File: config.mk
export PLATFORM = asap7
export DESIGN_NAME = ahb3lite_sram_arb2
export DESIGN_NICKNAME = d
export VERILOG_FILES = /design/src/rtl/ahb3lite_sram_arb2.sv
export SDC_FILE = /design/constraint.sdc
export NUM_CORES = 1
export LEC_CHECK = 0
export ABC_AREA = 1
export BUFFER_PORTS_ARGS = -buffer_cell BUFx2_ASAP7_75t_R
export CAP_MARGIN = 40
export CORE_ASPECT_RATIO = 0.7
export CORE_MARGIN = 1
export CORE_UTILIZATION = 40
export CORNER = WC
export CTS_CLUSTER_DIAMETER = 25
export DETAILED_ROUTE_END_ITERATION = 10
export HOLD_SLACK_MARGIN = 15.0
export PLACE_DENSITY = 0.89
export SLEW_MARGIN = 25
export SYNTH_ARGS = -nofsm -noshare
export SYNTH_HDL_FRONTEND = slang
export SYNTH_SLANG_ARGS = --single-unit
export TNS_END_PERCENT = 50
File: constraint.sdc
# times in ps, capacitances in fF
create_clock -name HCLK -period 910 [get_ports HCLK]
set_input_delay 91 -clock HCLK [delete_from_list [all_inputs] [get_ports HCLK]]
set_output_delay 91 -clock HCLK [all_outputs]
set_load 5 [all_outputs]
File: src/rtl/ahb3lite_sram_arb2.sv
// ahb3lite_sram_arb2: two AHB3-Lite slave ports sharing one single-port SRAM
// through a round-robin arbiter that issues at most one memory operation per cycle.
module ahb3lite_sram_arb2 #(
    parameter int MEM_DEPTH  = 256,
    parameter int HADDR_SIZE = 8,
    parameter int HDATA_SIZE = 32,
    localparam int MEM_ABITS     = $clog2(MEM_DEPTH),
    localparam int BE_SIZE       = HDATA_SIZE / 8,
    localparam int MEM_ABITS_LSB = $clog2(BE_SIZE)
) (
    input  logic                  HCLK,
    input  logic                  HRESET,
    input  logic                  HSEL0,
    input  logic [HADDR_SIZE-1:0] HADDR0,
    input  logic [HDATA_SIZE-1:0] HWDATA0,
    output logic [HDATA_SIZE-1:0] HRDATA0,
    input  logic                  HWRITE0,
    input  logic [2:0]            HSIZE0,
    input  logic [1:0]            HTRANS0,
    input  logic                  HREADY0,
    output logic                  HREADYOUT0,
    output logic                  HRESP0,
    input  logic                  HSEL1,
    input  logic [HADDR_SIZE-1:0] HADDR1,
    input  logic [HDATA_SIZE-1:0] HWDATA1,
    output logic [HDATA_SIZE-1:0] HRDATA1,
    input  logic                  HWRITE1,
    input  logic [2:0]            HSIZE1,
    input  logic [1:0]            HTRANS1,
    input  logic                  HREADY1,
    output logic                  HREADYOUT1,
    output logic                  HRESP1,
    output logic [MEM_ABITS-1:0]  mem_addr_o,
    output logic                  mem_re_o,
    output logic                  mem_we_o,
    output logic [BE_SIZE-1:0]    mem_be_o,
    output logic [HDATA_SIZE-1:0] mem_din_o,
    input  logic [HDATA_SIZE-1:0] mem_dout_i
);
    localparam logic [1:0] IDLE   = 2'd0;
    localparam logic [1:0] PEND   = 2'd1;
    localparam logic [1:0] RDWAIT = 2'd2;
    localparam logic [1:0] NONSEQ = 2'b10;
    localparam logic [1:0] SEQ    = 2'b11;

    function automatic logic [BE_SIZE-1:0] be_of(input logic [2:0] sz, input logic [HADDR_SIZE-1:0] a);
        logic [BE_SIZE-1:0] m;
        for (int i = 0; i < BE_SIZE; i++) m[i] = i < (1 << sz);
        return m << a[MEM_ABITS_LSB-1:0];
    endfunction

    logic [HADDR_SIZE-1:0] haddr [2];
    logic [2:0]            hsize [2];
    logic [1:0]            hwrite;
    logic [1:0]            cap, req, gnt, hrdy, take, wr_q;
    logic [1:0]            st [2];
    logic [1:0]            nxt [2];
    logic [MEM_ABITS-1:0]  addr_q [2];
    logic [BE_SIZE-1:0]    be_q [2];
    logic                  last_grant, gsel;

    assign haddr[0] = HADDR0;
    assign haddr[1] = HADDR1;
    assign hsize[0] = HSIZE0;
    assign hsize[1] = HSIZE1;
    assign hwrite   = {HWRITE1, HWRITE0};
    assign cap[0]   = HSEL0 && HREADY0 && (HTRANS0 inside {NONSEQ, SEQ});
    assign cap[1]   = HSEL1 && HREADY1 && (HTRANS1 inside {NONSEQ, SEQ});

    // A tie goes to the port that was not granted last; reset blocks all grants.
    assign req    = {st[1] == PEND, st[0] == PEND};
    assign gnt[0] = !HRESET && req[0] && (!req[1] || last_grant);
    assign gnt[1] = !HRESET && req[1] && (!req[0] || !last_grant);
    assign gsel   = gnt[1];

    always_comb begin
        for (int i = 0; i < 2; i++) begin
            hrdy[i] = st[i] != PEND || (gnt[i] && wr_q[i]);
            take[i] = cap[i] && hrdy[i];
            nxt[i]  = st[i] == PEND && !gnt[i]  ? PEND :
                      st[i] == PEND && !wr_q[i] ? RDWAIT :
                      take[i]                   ? PEND : IDLE;
        end
    end

    always_ff @(posedge HCLK) begin
        if (HRESET) begin
            st[0]      <= IDLE;
            st[1]      <= IDLE;
            last_grant <= 1'b1;
        end else begin
            st <= nxt;
            if (|gnt) last_grant <= gnt[1];
        end
    end

    always_ff @(posedge HCLK) begin
        for (int i = 0; i < 2; i++) begin
            if (take[i]) begin
                wr_q[i]   <= hwrite[i];
                addr_q[i] <= MEM_ABITS'(haddr[i] >> MEM_ABITS_LSB);
                be_q[i]   <= be_of(hsize[i], haddr[i]);
            end
        end
    end

    assign mem_we_o   = |gnt && wr_q[gsel];
    assign mem_re_o   = |gnt && !wr_q[gsel];
    assign mem_addr_o = addr_q[gsel];
    assign mem_be_o   = be_q[gsel];
    assign mem_din_o  = gsel ? HWDATA1 : HWDATA0;

    assign HREADYOUT0 = hrdy[0];
    assign HREADYOUT1 = hrdy[1];
    assign HRDATA0    = mem_dout_i;
    assign HRDATA1    = mem_dout_i;
    assign HRESP0     = 1'b0;
    assign HRESP1     = 1'b0;
endmodule

==> impl_metrics.yaml, run 1 <==
hold_path:
  min_from: "HRESET"
  whs_endpoint: "st[0]"
  hold_depth: 2
  hold_path_class: "in2reg"
floorplanning:
  rows: 28
  fp.dieH_um: 9.83
  die_w_um: 13.2
  core_um2: 84.1
  ios: 244
  dieArea_um2: 130
  start_util: 0.417
drt:
  drt_iter0_drc: 42
  drtAntennaViolNets: 0
  first_pass_iters: 3
  drc_errors: 0
  dr_total_vias: 2923
  drt_wl_total_um: 849
  wl_per_cell_um: 1.88
  viasPerCell: 6.47
setup_path:
  start_kind: "flip-flop"
  cp.arrival_ps: 614
  reg2regPathDepth: 7
  cp-end-kind: "output port"
  cp_max_fo: 37
  r2r_end: "be_q[1][2]"
  path_class: "reg2out"
  reg2reg_from: "last_grant"
  reg2reg_slack_ps: 299
  required_ps: 819
cells_and_area:
  layout.cells.non_filler: 452
  fin_area_um2: 41.8
  fillCellCount: 420
  antenna_cells: 0
  final_cell_mix: "BUFx2, AO21x1, AND3x1"
  drive_above_1_share: 0.414
  register_area_um2: 7.87
  multi_input_area_um2: 19.3
  areaGrowthSynthToFinish_pct: 19.3
  num-nets-final: 527
  final_common_cell: "BUFx2"
cts:
  path_clk_slew_ps: 42
  postCtsSetupBuffers: 0
  root_buffer: "BUFx4"
  cts_hold_buffers: 0
  cts_buffers: 3
  clock_sinks: 27
  cts_max_path_buffers: 2
  h-tree-depth: 1
  clock_latency_ps: 78
  tritoncts: "built"
  cts_resized: 0
synth:
  yosysUniqueCellTypes: 22
  syn_area_um2: 35.0
  ys_seq_area_frac: 0.225
  ys_warn_count: 1
  synth-seq-cells: 27
  synth.avg_cell_area_um2: 0.107
  synthCells: 326
timing:
  clock_skew_ps: 5.08
  holdWs_ps: 35.8
  tightest_slew_ps: 216
  finalSetupTns_ps: 0
  fmax_mhz: 1420
  fin_crit_sh: 0.775
  setup_viol: 0
  rsz0062_at_grt: "false"
  hold_viol_final: 0
  max_slew_margin: 0.324
  fin_crit_ps: 705
  maxSlewViolCount: 0
global_routing:
  grt_max_degree: 38
  grt_pass1_wl_um: 1300
  overflow: 0
  first_global_vias: 2775
  track_usage: 0.0762
placement:
  dpl_cell_area_um2: 41.2
  dp_hpwl_um: 716
  io_buffers: 141
  dp.cells: 446
  globalplace.congestion: 0.526
run:
  maxCapViolations: 0
pwr:
  vdd_drop_max_v: 0.000840
  power-per-cell-area_nw_per_um2: 2210
  leakage_nw: 468
run_status:
  status: "finished, final reports clean"
[where the power goes]
part	total, W	internal [W]	switching [W]	leakage [nW]
clock	0.0000135	0.00000552	0.00000795	5.89
combinational	0.0000413	0.0000176	0.0000234	382
sequential	0.0000378	0.0000346	0.00000308	80.0
total	0.0000925	0.0000577	0.0000344	468
[sequential cells by signal (all words and copies together), names as in the netlist]
name and count:
st 4, addr_q 12, wr_q 2, last_grant 1, be_q 8
[per-stage QoR]
stage               setup slack, ps  total power, W   util
floorplan                       484       0.0000774      -
global placement                274       0.0000795  0.484
detailed placement              265       0.0000803  0.490
CTS                             204       0.0000930  0.494
global route                    175       0.0000953  0.497
finish                          205       0.0000925  0.497
[worst max-delay path by stage]
| stage | end | slack, ps | startpoint | cells after the start |
|---|---|---|---|---|
| after floorplan | mem_addr_o[0] | 484 | st[1] | 7 |
| after global placement | mem_re_o | 274 | HRESET | 8 |
| after detailed placement | mem_re_o | 265 | HRESET | 8 |
| after CTS | mem_re_o | 204 | st[1] | 8 |
| after global routing | mem_re_o | 175 | st[1] | 8 |
| final | mem_re_o | 205 | st[1] | 8 |
[routing by layer]
layer | vias to the layer above | GRT usage | wire, um
M6 | 2 | 0.0157 | 12
M5 | 61 | 0.0290 | 59
M2 | 1400 | 0.168 | 303
M1 | 1140 | - | -
M3 | 233 | 0.130 | 334
M7 | - | 0 | 0
M4 | 87 | 0.0399 | 139
[synthesized netlist by cell type]
cell type,count,area share
OAI21x1,25,0.083
NAND2x2,3,0.012
AND3x1,36,0.090
NOR2x1,23,0.057
AOI211x1,1,0.0050
BUFx12f,1,0.0075
NOR3x1,2,0.0092
BUFx2,83,0.17
NAND2x1,17,0.042
TIELOx1,1,0.0012
AND2x2,3,0.0075
NAND3x2,1,0.0083
AND4x1,1,0.0029
NAND3x1,22,0.10
AO21x1,45,0.11
DFFHQNx1,27,0.22
INVx2,3,0.0050
BUFx4,1,0.0029
INVx1,23,0.029
BUFx3,2,0.0050
AOI21x1,5,0.017
AOI22x1,1,0.0042
[worst max-delay path, stage by stage (launching register included)]
cell and delay [ps]:
DFFHQNx1 96, INVx2 25, NOR3x1 19, BUFx2 84
NAND2x2 139, NOR2x1 72, AOI21x1 33, NOR2x1 21
BUFx2 43
[logic make-up (layout without fill, tap and decap cells)]
| logic type | count (synthesis) | after routing | synth area share |
|---|---|---|---|
| buffers and inverters | 113 | 180 | 0.222 |
| AND/OR/NAND/NOR | 108 | 108 | 0.331 |
| AO/OA/AOI/OAI | 77 | 77 | 0.221 |
| flip-flops | 27 | 27 | 0.225 |
| other | 1 | 4 | 0.00125 |
[cell type report]
| type | count | area share |
|---|---|---|
| multi-input cells | 185 | 0.463 |
| repair buffers | 150 | 0.268 |
| flip-flops and latches | 27 | 0.188 |
| well taps | 56 | 0.0391 |
| inverters | 26 | 0.0282 |
| clock buffers | 4 | 0.00907 |
| tie cells | 4 | 0.00418 |
(Power assumes the default switching activity.)
==> run 2, diff against run 1 <==
--- a/config.mk
+++ b/config.mk
@@ -10,12 +10,12 @@
 export CAP_MARGIN = 40
 export CORE_ASPECT_RATIO = 0.7
 export CORE_MARGIN = 1
-export CORE_UTILIZATION = 40
+export CORE_UTILIZATION = 37
 export CORNER = WC
 export CTS_CLUSTER_DIAMETER = 25
 export DETAILED_ROUTE_END_ITERATION = 10
 export HOLD_SLACK_MARGIN = 15.0
-export PLACE_DENSITY = 0.89
+export PLACE_DENSITY = 0.87
 export SLEW_MARGIN = 25
 export SYNTH_ARGS = -nofsm -noshare
 export SYNTH_HDL_FRONTEND = slang
==> constraint.sdc (replaced) <==
# times in ps, capacitances in fF
create_clock -name HCLK -period 570 [get_ports HCLK]
set_input_delay 57 -clock HCLK [delete_from_list [all_inputs] [get_ports HCLK]]
set_output_delay 57 -clock HCLK [all_outputs]
set_load 5 [all_outputs]
==> impl_metrics.yaml, run 2 (synthesized netlist as in run 1, its figures left out) <==
cells_and_area:
  num-nets-final: 542
  drive_above_1_share: 0.436
  final_cell_mix: "BUFx2, AO21x1, AND3x1"
  layout.cells.non_filler: 469
  largest_reg_flops: 12
  areaGrowthSynthToFinish_pct: 21.8
  top_register: "addr_q"
  antenna_cells: 0
  biggestRegsByFlops: "addr_q (12), be_q (8), st (4)"
  final_common_cell: "BUFx2"
cts:
  path_clk_slew_ps: 41
  tritoncts: "built"
  root_buffer: "BUFx4"
  cts_buffers: 3
  clock_sinks: 27
  cts_max_path_buffers: 2
  h-tree-depth: 1
  clock_latency_ps: 78
  postCtsSetupBuffers: 0
run:
  maxCapViolations: 0
global_routing:
  grt_pass1_wl_um: 1310
  overflow: 0
  track_usage: 0.0726
  first_global_vias: 2883
  grt_max_degree: 33
setup_path:
  path_class: "reg2out"
  required_ps: 513
  reg2reg_from: "st[0]"
  critPathLaunch: "last_grant"
  start_kind: "flip-flop"
  cp_max_fo: 32
  cp-end-kind: "output port"
  cp.arrival_ps: 495
timing:
  max_slew_margin: 0.389
  tightest_slew_ps: 195
  rsz0062_at_grt: "false"
  finalSetupTns_ps: 0
  maxSlewViolCount: 0
  hold_viol_final: 0
  fmax_mhz: 1810
  fin_crit_ps: 552
  fin_crit_sh: 0.969
  setup_viol: 0
  clock_skew_ps: 3.59
drt:
  viasPerCell: 6.35
  drt_wl_total_um: 860
  first_pass_iters: 3
  drtAntennaViolNets: 0
  dr_total_vias: 2979
  routedLengthm2_um: 284
  dr.max_layer_used: "M6"
  drt_iter0_drc: 79
  wl_per_cell_um: 1.83
  wl_m4_um: 165
  drc_errors: 0
  dr_wl_m3_um: 342
floorplanning:
  rows: 29
  core_um2: 90.5
  fp.dieH_um: 10.1
  dieArea_um2: 138
  start_util: 0.387
  die_w_um: 13.6
  ios: 244
pwr:
  vdd_drop_max_v: 0.00129
  leakage_nw: 468
  internal-power_w: 0.0000928
  p_sw_w: 0.0000556
  seqPwrFrac: 0.405
  switching_share: 0.374
  p_comb_frac: 0.449
  pwr-share-clk: 0.146
  power-per-cell-area_nw_per_um2: 3490
hold_path:
  hold_path_class: "in2reg"
  min_from: "HRESET"
placement:
  dp.cells: 450
  io_buffers: 141
  dp_hpwl_um: 715
  globalplace.congestion: 0.577
run_status:
  status: "finished, final reports clean"
## run 2: cell count changes in the layout (fill, tap and decap cells not counted)
| cell | previous run | this run |
|---|---|---|
| BUFx2 | 145 | 165 |
| BUFx4f | 3 | 0 |
| BUFx6f | 2 | 0 |
## run 2: power by group through the flow
| stage | Clock, W | Combinational, W | Sequential [W] |
|---|---|---|---|
| finish | 0.0000218 | 0.0000668 | 0.0000603 |
| global route | 0.0000230 | 0.0000699 | 0.0000607 |
| CTS | 0.0000216 | 0.0000670 | 0.0000603 |
| detailed placement | 0 | 0.0000655 | 0.0000622 |
| global placement | 0 | 0.0000648 | 0.0000620 |
| floorplan | 0 | 0.0000618 | 0.0000616 |
## run 2: path summary, 6_finish.rpt
kind,endpoint,slack [ps],depth (start not counted)
hold reg to reg,be_q[0][3],79,1
setup / recovery,mem_din_o[24],18,6
hold / removal,st[2],25,3
setup reg to reg,be_q[0][1],128,7
## run 2: metal layers
metal,GRT usage,vias up
M7,0,-
M6,0.0138,0
M5,0.0210,59
M4,0.0380,86
M3,0.135,248
M2,0.153,1416
M1,-,1170
## run 2: critical path: stages, from the launching register on
cell and delay [ps]:
DFFHQNx1 106, INVx2 37, NAND3x2 23, NAND2x2 36, BUFx2 102, AO21x1 58
BUFx2 46
## run 2: final cells by class
cell class / count / area [um2]
Clock buffer: 4 / 0.379
Fill cell: 446 / 47.8
Inverter: 26 / 1.18
Multi-Input combinational cell: 185 / 19.3
Sequential cell: 27 / 7.87
Tap cell: 58 / 1.69
Tie cell: 4 / 0.175
Timing Repair Buffer: 165 / 12.0
## run 2: repair_timing
action,CTS,global route
hold buffers,13,2
hold endpoints to repair,14,2
setup endpoints to repair,0,5
gates resized for setup,0,1
## run 2: through the flow
| stage | setup slack, ps | util | total power, W | area (um2) | hold WS, ps |
|---|---|---|---|---|---|
| 3_3_place_gp | 117 | 0.455 | 0.000127 | 41.2 | 79.2 |
| 4_1_cts | 11.0 | 0.470 | 0.000149 | 42.5 | 15.3 |
| 6_report | 17.8 | 0.472 | 0.000149 | 42.7 | 24.7 |
| 5_1_grt | 1.03 | 0.472 | 0.000154 | 42.7 | 27.5 |
| 2_1_floorplan | 178 | - | 0.000123 | 35.2 | 48.3 |
| 3_5_place_dp | 107 | 0.455 | 0.000128 | 41.2 | 79.8 |
==> run 3, diff against run 2 <==
--- a/config.mk
+++ b/config.mk
@@ -5,17 +5,17 @@
 export SDC_FILE = /design/constraint.sdc
 export NUM_CORES = 1
 export LEC_CHECK = 0
-export ABC_AREA = 1
 export BUFFER_PORTS_ARGS = -buffer_cell BUFx2_ASAP7_75t_R
 export CAP_MARGIN = 40
 export CORE_ASPECT_RATIO = 0.7
 export CORE_MARGIN = 1
-export CORE_UTILIZATION = 37
+export CORE_UTILIZATION = 36
 export CORNER = WC
 export CTS_CLUSTER_DIAMETER = 25
 export DETAILED_ROUTE_END_ITERATION = 10
 export HOLD_SLACK_MARGIN = 15.0
-export PLACE_DENSITY = 0.87
+export PLACE_DENSITY = 0.86
+export SKIP_CTS_REPAIR_TIMING = 1
 export SLEW_MARGIN = 25
 export SYNTH_ARGS = -nofsm -noshare
 export SYNTH_HDL_FRONTEND = slang
==> impl_metrics.yaml, run 3 <==
cts:
  path_clk_slew_ps: 42
  tritoncts: "built"
  clock_latency_ps: 78
  root_buffer: "BUFx4"
  clock_sinks: 27
  cts_buffers: 3
  h-tree-depth: 1
  cts_max_path_buffers: 2
hold_path:
  hold_path_class: "in2reg"
  min_from: "HWRITE0"
  hold_depth: 3
  whs_endpoint: "wr_q[0]"
setup_path:
  r2r_end: "be_q[0][0]"
  required_ps: 513
  reg2reg_from: "st[3]"
  cp.arrival_ps: 498
  reg2regPathDepth: 5
  reg2reg_slack_ps: 185
  cp-end-kind: "output port"
  path_class: "reg2out"
  start_kind: "flip-flop"
  cp_max_fo: 33
cells_and_area:
  top_register: "addr_q"
  largest_reg_flops: 12
  final_cell_mix: "BUFx2, OA21x2, AO21x1"
  num-nets-final: 516
  layout.cells.non_filler: 443
  drive_above_1_share: 0.571
  biggestRegsByFlops: "addr_q (12), be_q (8), st (4)"
  antenna_cells: 0
  areaGrowthSynthToFinish_pct: 20.2
  final_common_cell: "BUFx2"
  fillCellCount: 447
drt:
  wl_per_cell_um: 2.00
  drc_errors: 0
  first_pass_iters: 4
  dr_total_vias: 3019
  drt_iter0_drc: 33
  drt_wl_total_um: 884
  drtAntennaViolNets: 0
  viasPerCell: 6.81
global_routing:
  grt_max_degree: 44
  overflow: 0
  first_global_vias: 2810
  track_usage: 0.0737
  grt_pass1_wl_um: 1290
timing:
  maxSlewViolCount: 0
  fmax_mhz: 1800
  setup_viol: 0
  max_slew_margin: 0.402
  hold_viol_final: 0
  tightest_slew_ps: 191
  fin_crit_sh: 0.974
  holdWs_ps: 21.7
  fin_crit_ps: 555
  clock_skew_ps: 4.68
synth:
  synthCells: 314
  async_flop_share: 0
  syn_area_um2: 33.5
  ys.flop_type: "DFFHQNx1"
  ys_top_cells_by_area: "DFFHQNx1, BUFx2, OA21x2"
  synth.most_common_cell: "BUFx2"
  synth.top_cell.area_share: 0.235
  yosys.area.top_type: "DFFHQNx1"
  synth_common_cells: "BUFx2, AO21x1, OA21x2"
  yosysUniqueCellTypes: 28
  ys_warn_count: 1
  synth-seq-cells: 27
  ys_seq_area_frac: 0.235
  synth.avg_cell_area_um2: 0.107
placement:
  dp_hpwl_um: 717
  globalplace.congestion: 0.558
  io_buffers: 141
  dp.cells: 432
pwr:
  power-per-cell-area_nw_per_um2: 3590
  vdd_drop_max_v: 0.00117
  leakage_nw: 468
floorplanning:
  fp.dieH_um: 10.1
  die_w_um: 13.5
  ios: 244
  rows: 29
  core_um2: 89.6
  start_util: 0.373
  dieArea_um2: 136
run_status:
  status: "finished, final reports clean"
run:
  maxCapViolations: 0
==> run 3: cell count changes in the layout (fill, tap and decap cells not counted), sizes merged, moves of 11 or more <==
| cell | change |
|---|---|
| OA21 | +47 |
| NAND3 | -22 |
| AND3 | -25 |
| NOR2 | -20 |
| OR3 | +11 |
| OAI21 | -25 |
| BUF | -12 |
==> run 3: worst max path at each step <==
stage | to | from | slack [ps]
global route | mem_din_o[16] | st[2] | -1
finish | mem_din_o[16] | st[2] | 15
global placement | mem_din_o[16] | st[2] | 90
CTS | mem_din_o[16] | st[2] | -13
detailed placement | mem_din_o[16] | st[2] | 82
floorplan | mem_din_o[25] | st[2] | 169
==> run 3: routing by layer <==
layer | part of all wire | wire (um) | vias up | GRT usage
M1 | - | - | 1143 | -
M2 | 0.34 | 301 | 1425 | 0.157
M3 | 0.39 | 342 | 244 | 0.123
M4 | 0.11 | 98 | 158 | 0.0262
M5 | 0.12 | 105 | 49 | 0.0396
M6 | 0.041 | 36 | 0 | 0.0322
M7 | 0 | 0 | - | 0
==> run 3: cell families (layout without fill, tap and decap cells) <==
family          count (synthesis)  count (layout)  synth area share
compound gates                123             123             0.384
flops                          27              27             0.235
buf+inv                       110             178             0.232
other cells                     1               4           0.00131
simple gates                   53              53             0.147
==> run 3: worst max-delay path, cell delays in order, from the launching register on <==
cell      delay (ps)
DFFHQNx1         103
INVx1             40
AND3x1            60
BUFx3             79
OA21x2            56
AO21x1            27
BUFx2             45
==> run 3: final cells by class <==
| class | count | area [um2] | area share |
|---|---|---|---|
| multi-input cells | 176 | 17.8 | 0.442 |
| repair buffers | 153 | 11.3 | 0.280 |
| flip-flops and latches | 27 | 7.87 | 0.196 |
| well taps | 58 | 1.69 | 0.0421 |
| inverters | 21 | 0.933 | 0.0232 |
| clock buffers | 4 | 0.510 | 0.0127 |
| tie cells | 4 | 0.175 | 0.00435 |
==> run 3: per-stage QoR <==
stage	utilization	cell area [um2]	TNS (ps)	power (W)	worst slack [ps]
2_1_floorplan	-	33.6	0	0.000117	169
3_5_place_dp	0.437	39.1	0	0.000119	81.6
5_1_grt	0.449	40.2	-1.15	0.000148	-1.15
3_3_place_gp	0.437	39.1	0	0.000118	90.3
6_report	0.449	40.2	0	0.000144	14.9
4_1_cts	0.442	39.7	-210	0.000144	-13.0
==> run 3: power breakdown <==
part,switching (W),internal (W)
logic,0.0000294,0.0000288
registers,0.00000536,0.0000542
clock network,0.0000129,0.0000132
total,0.0000477,0.0000962
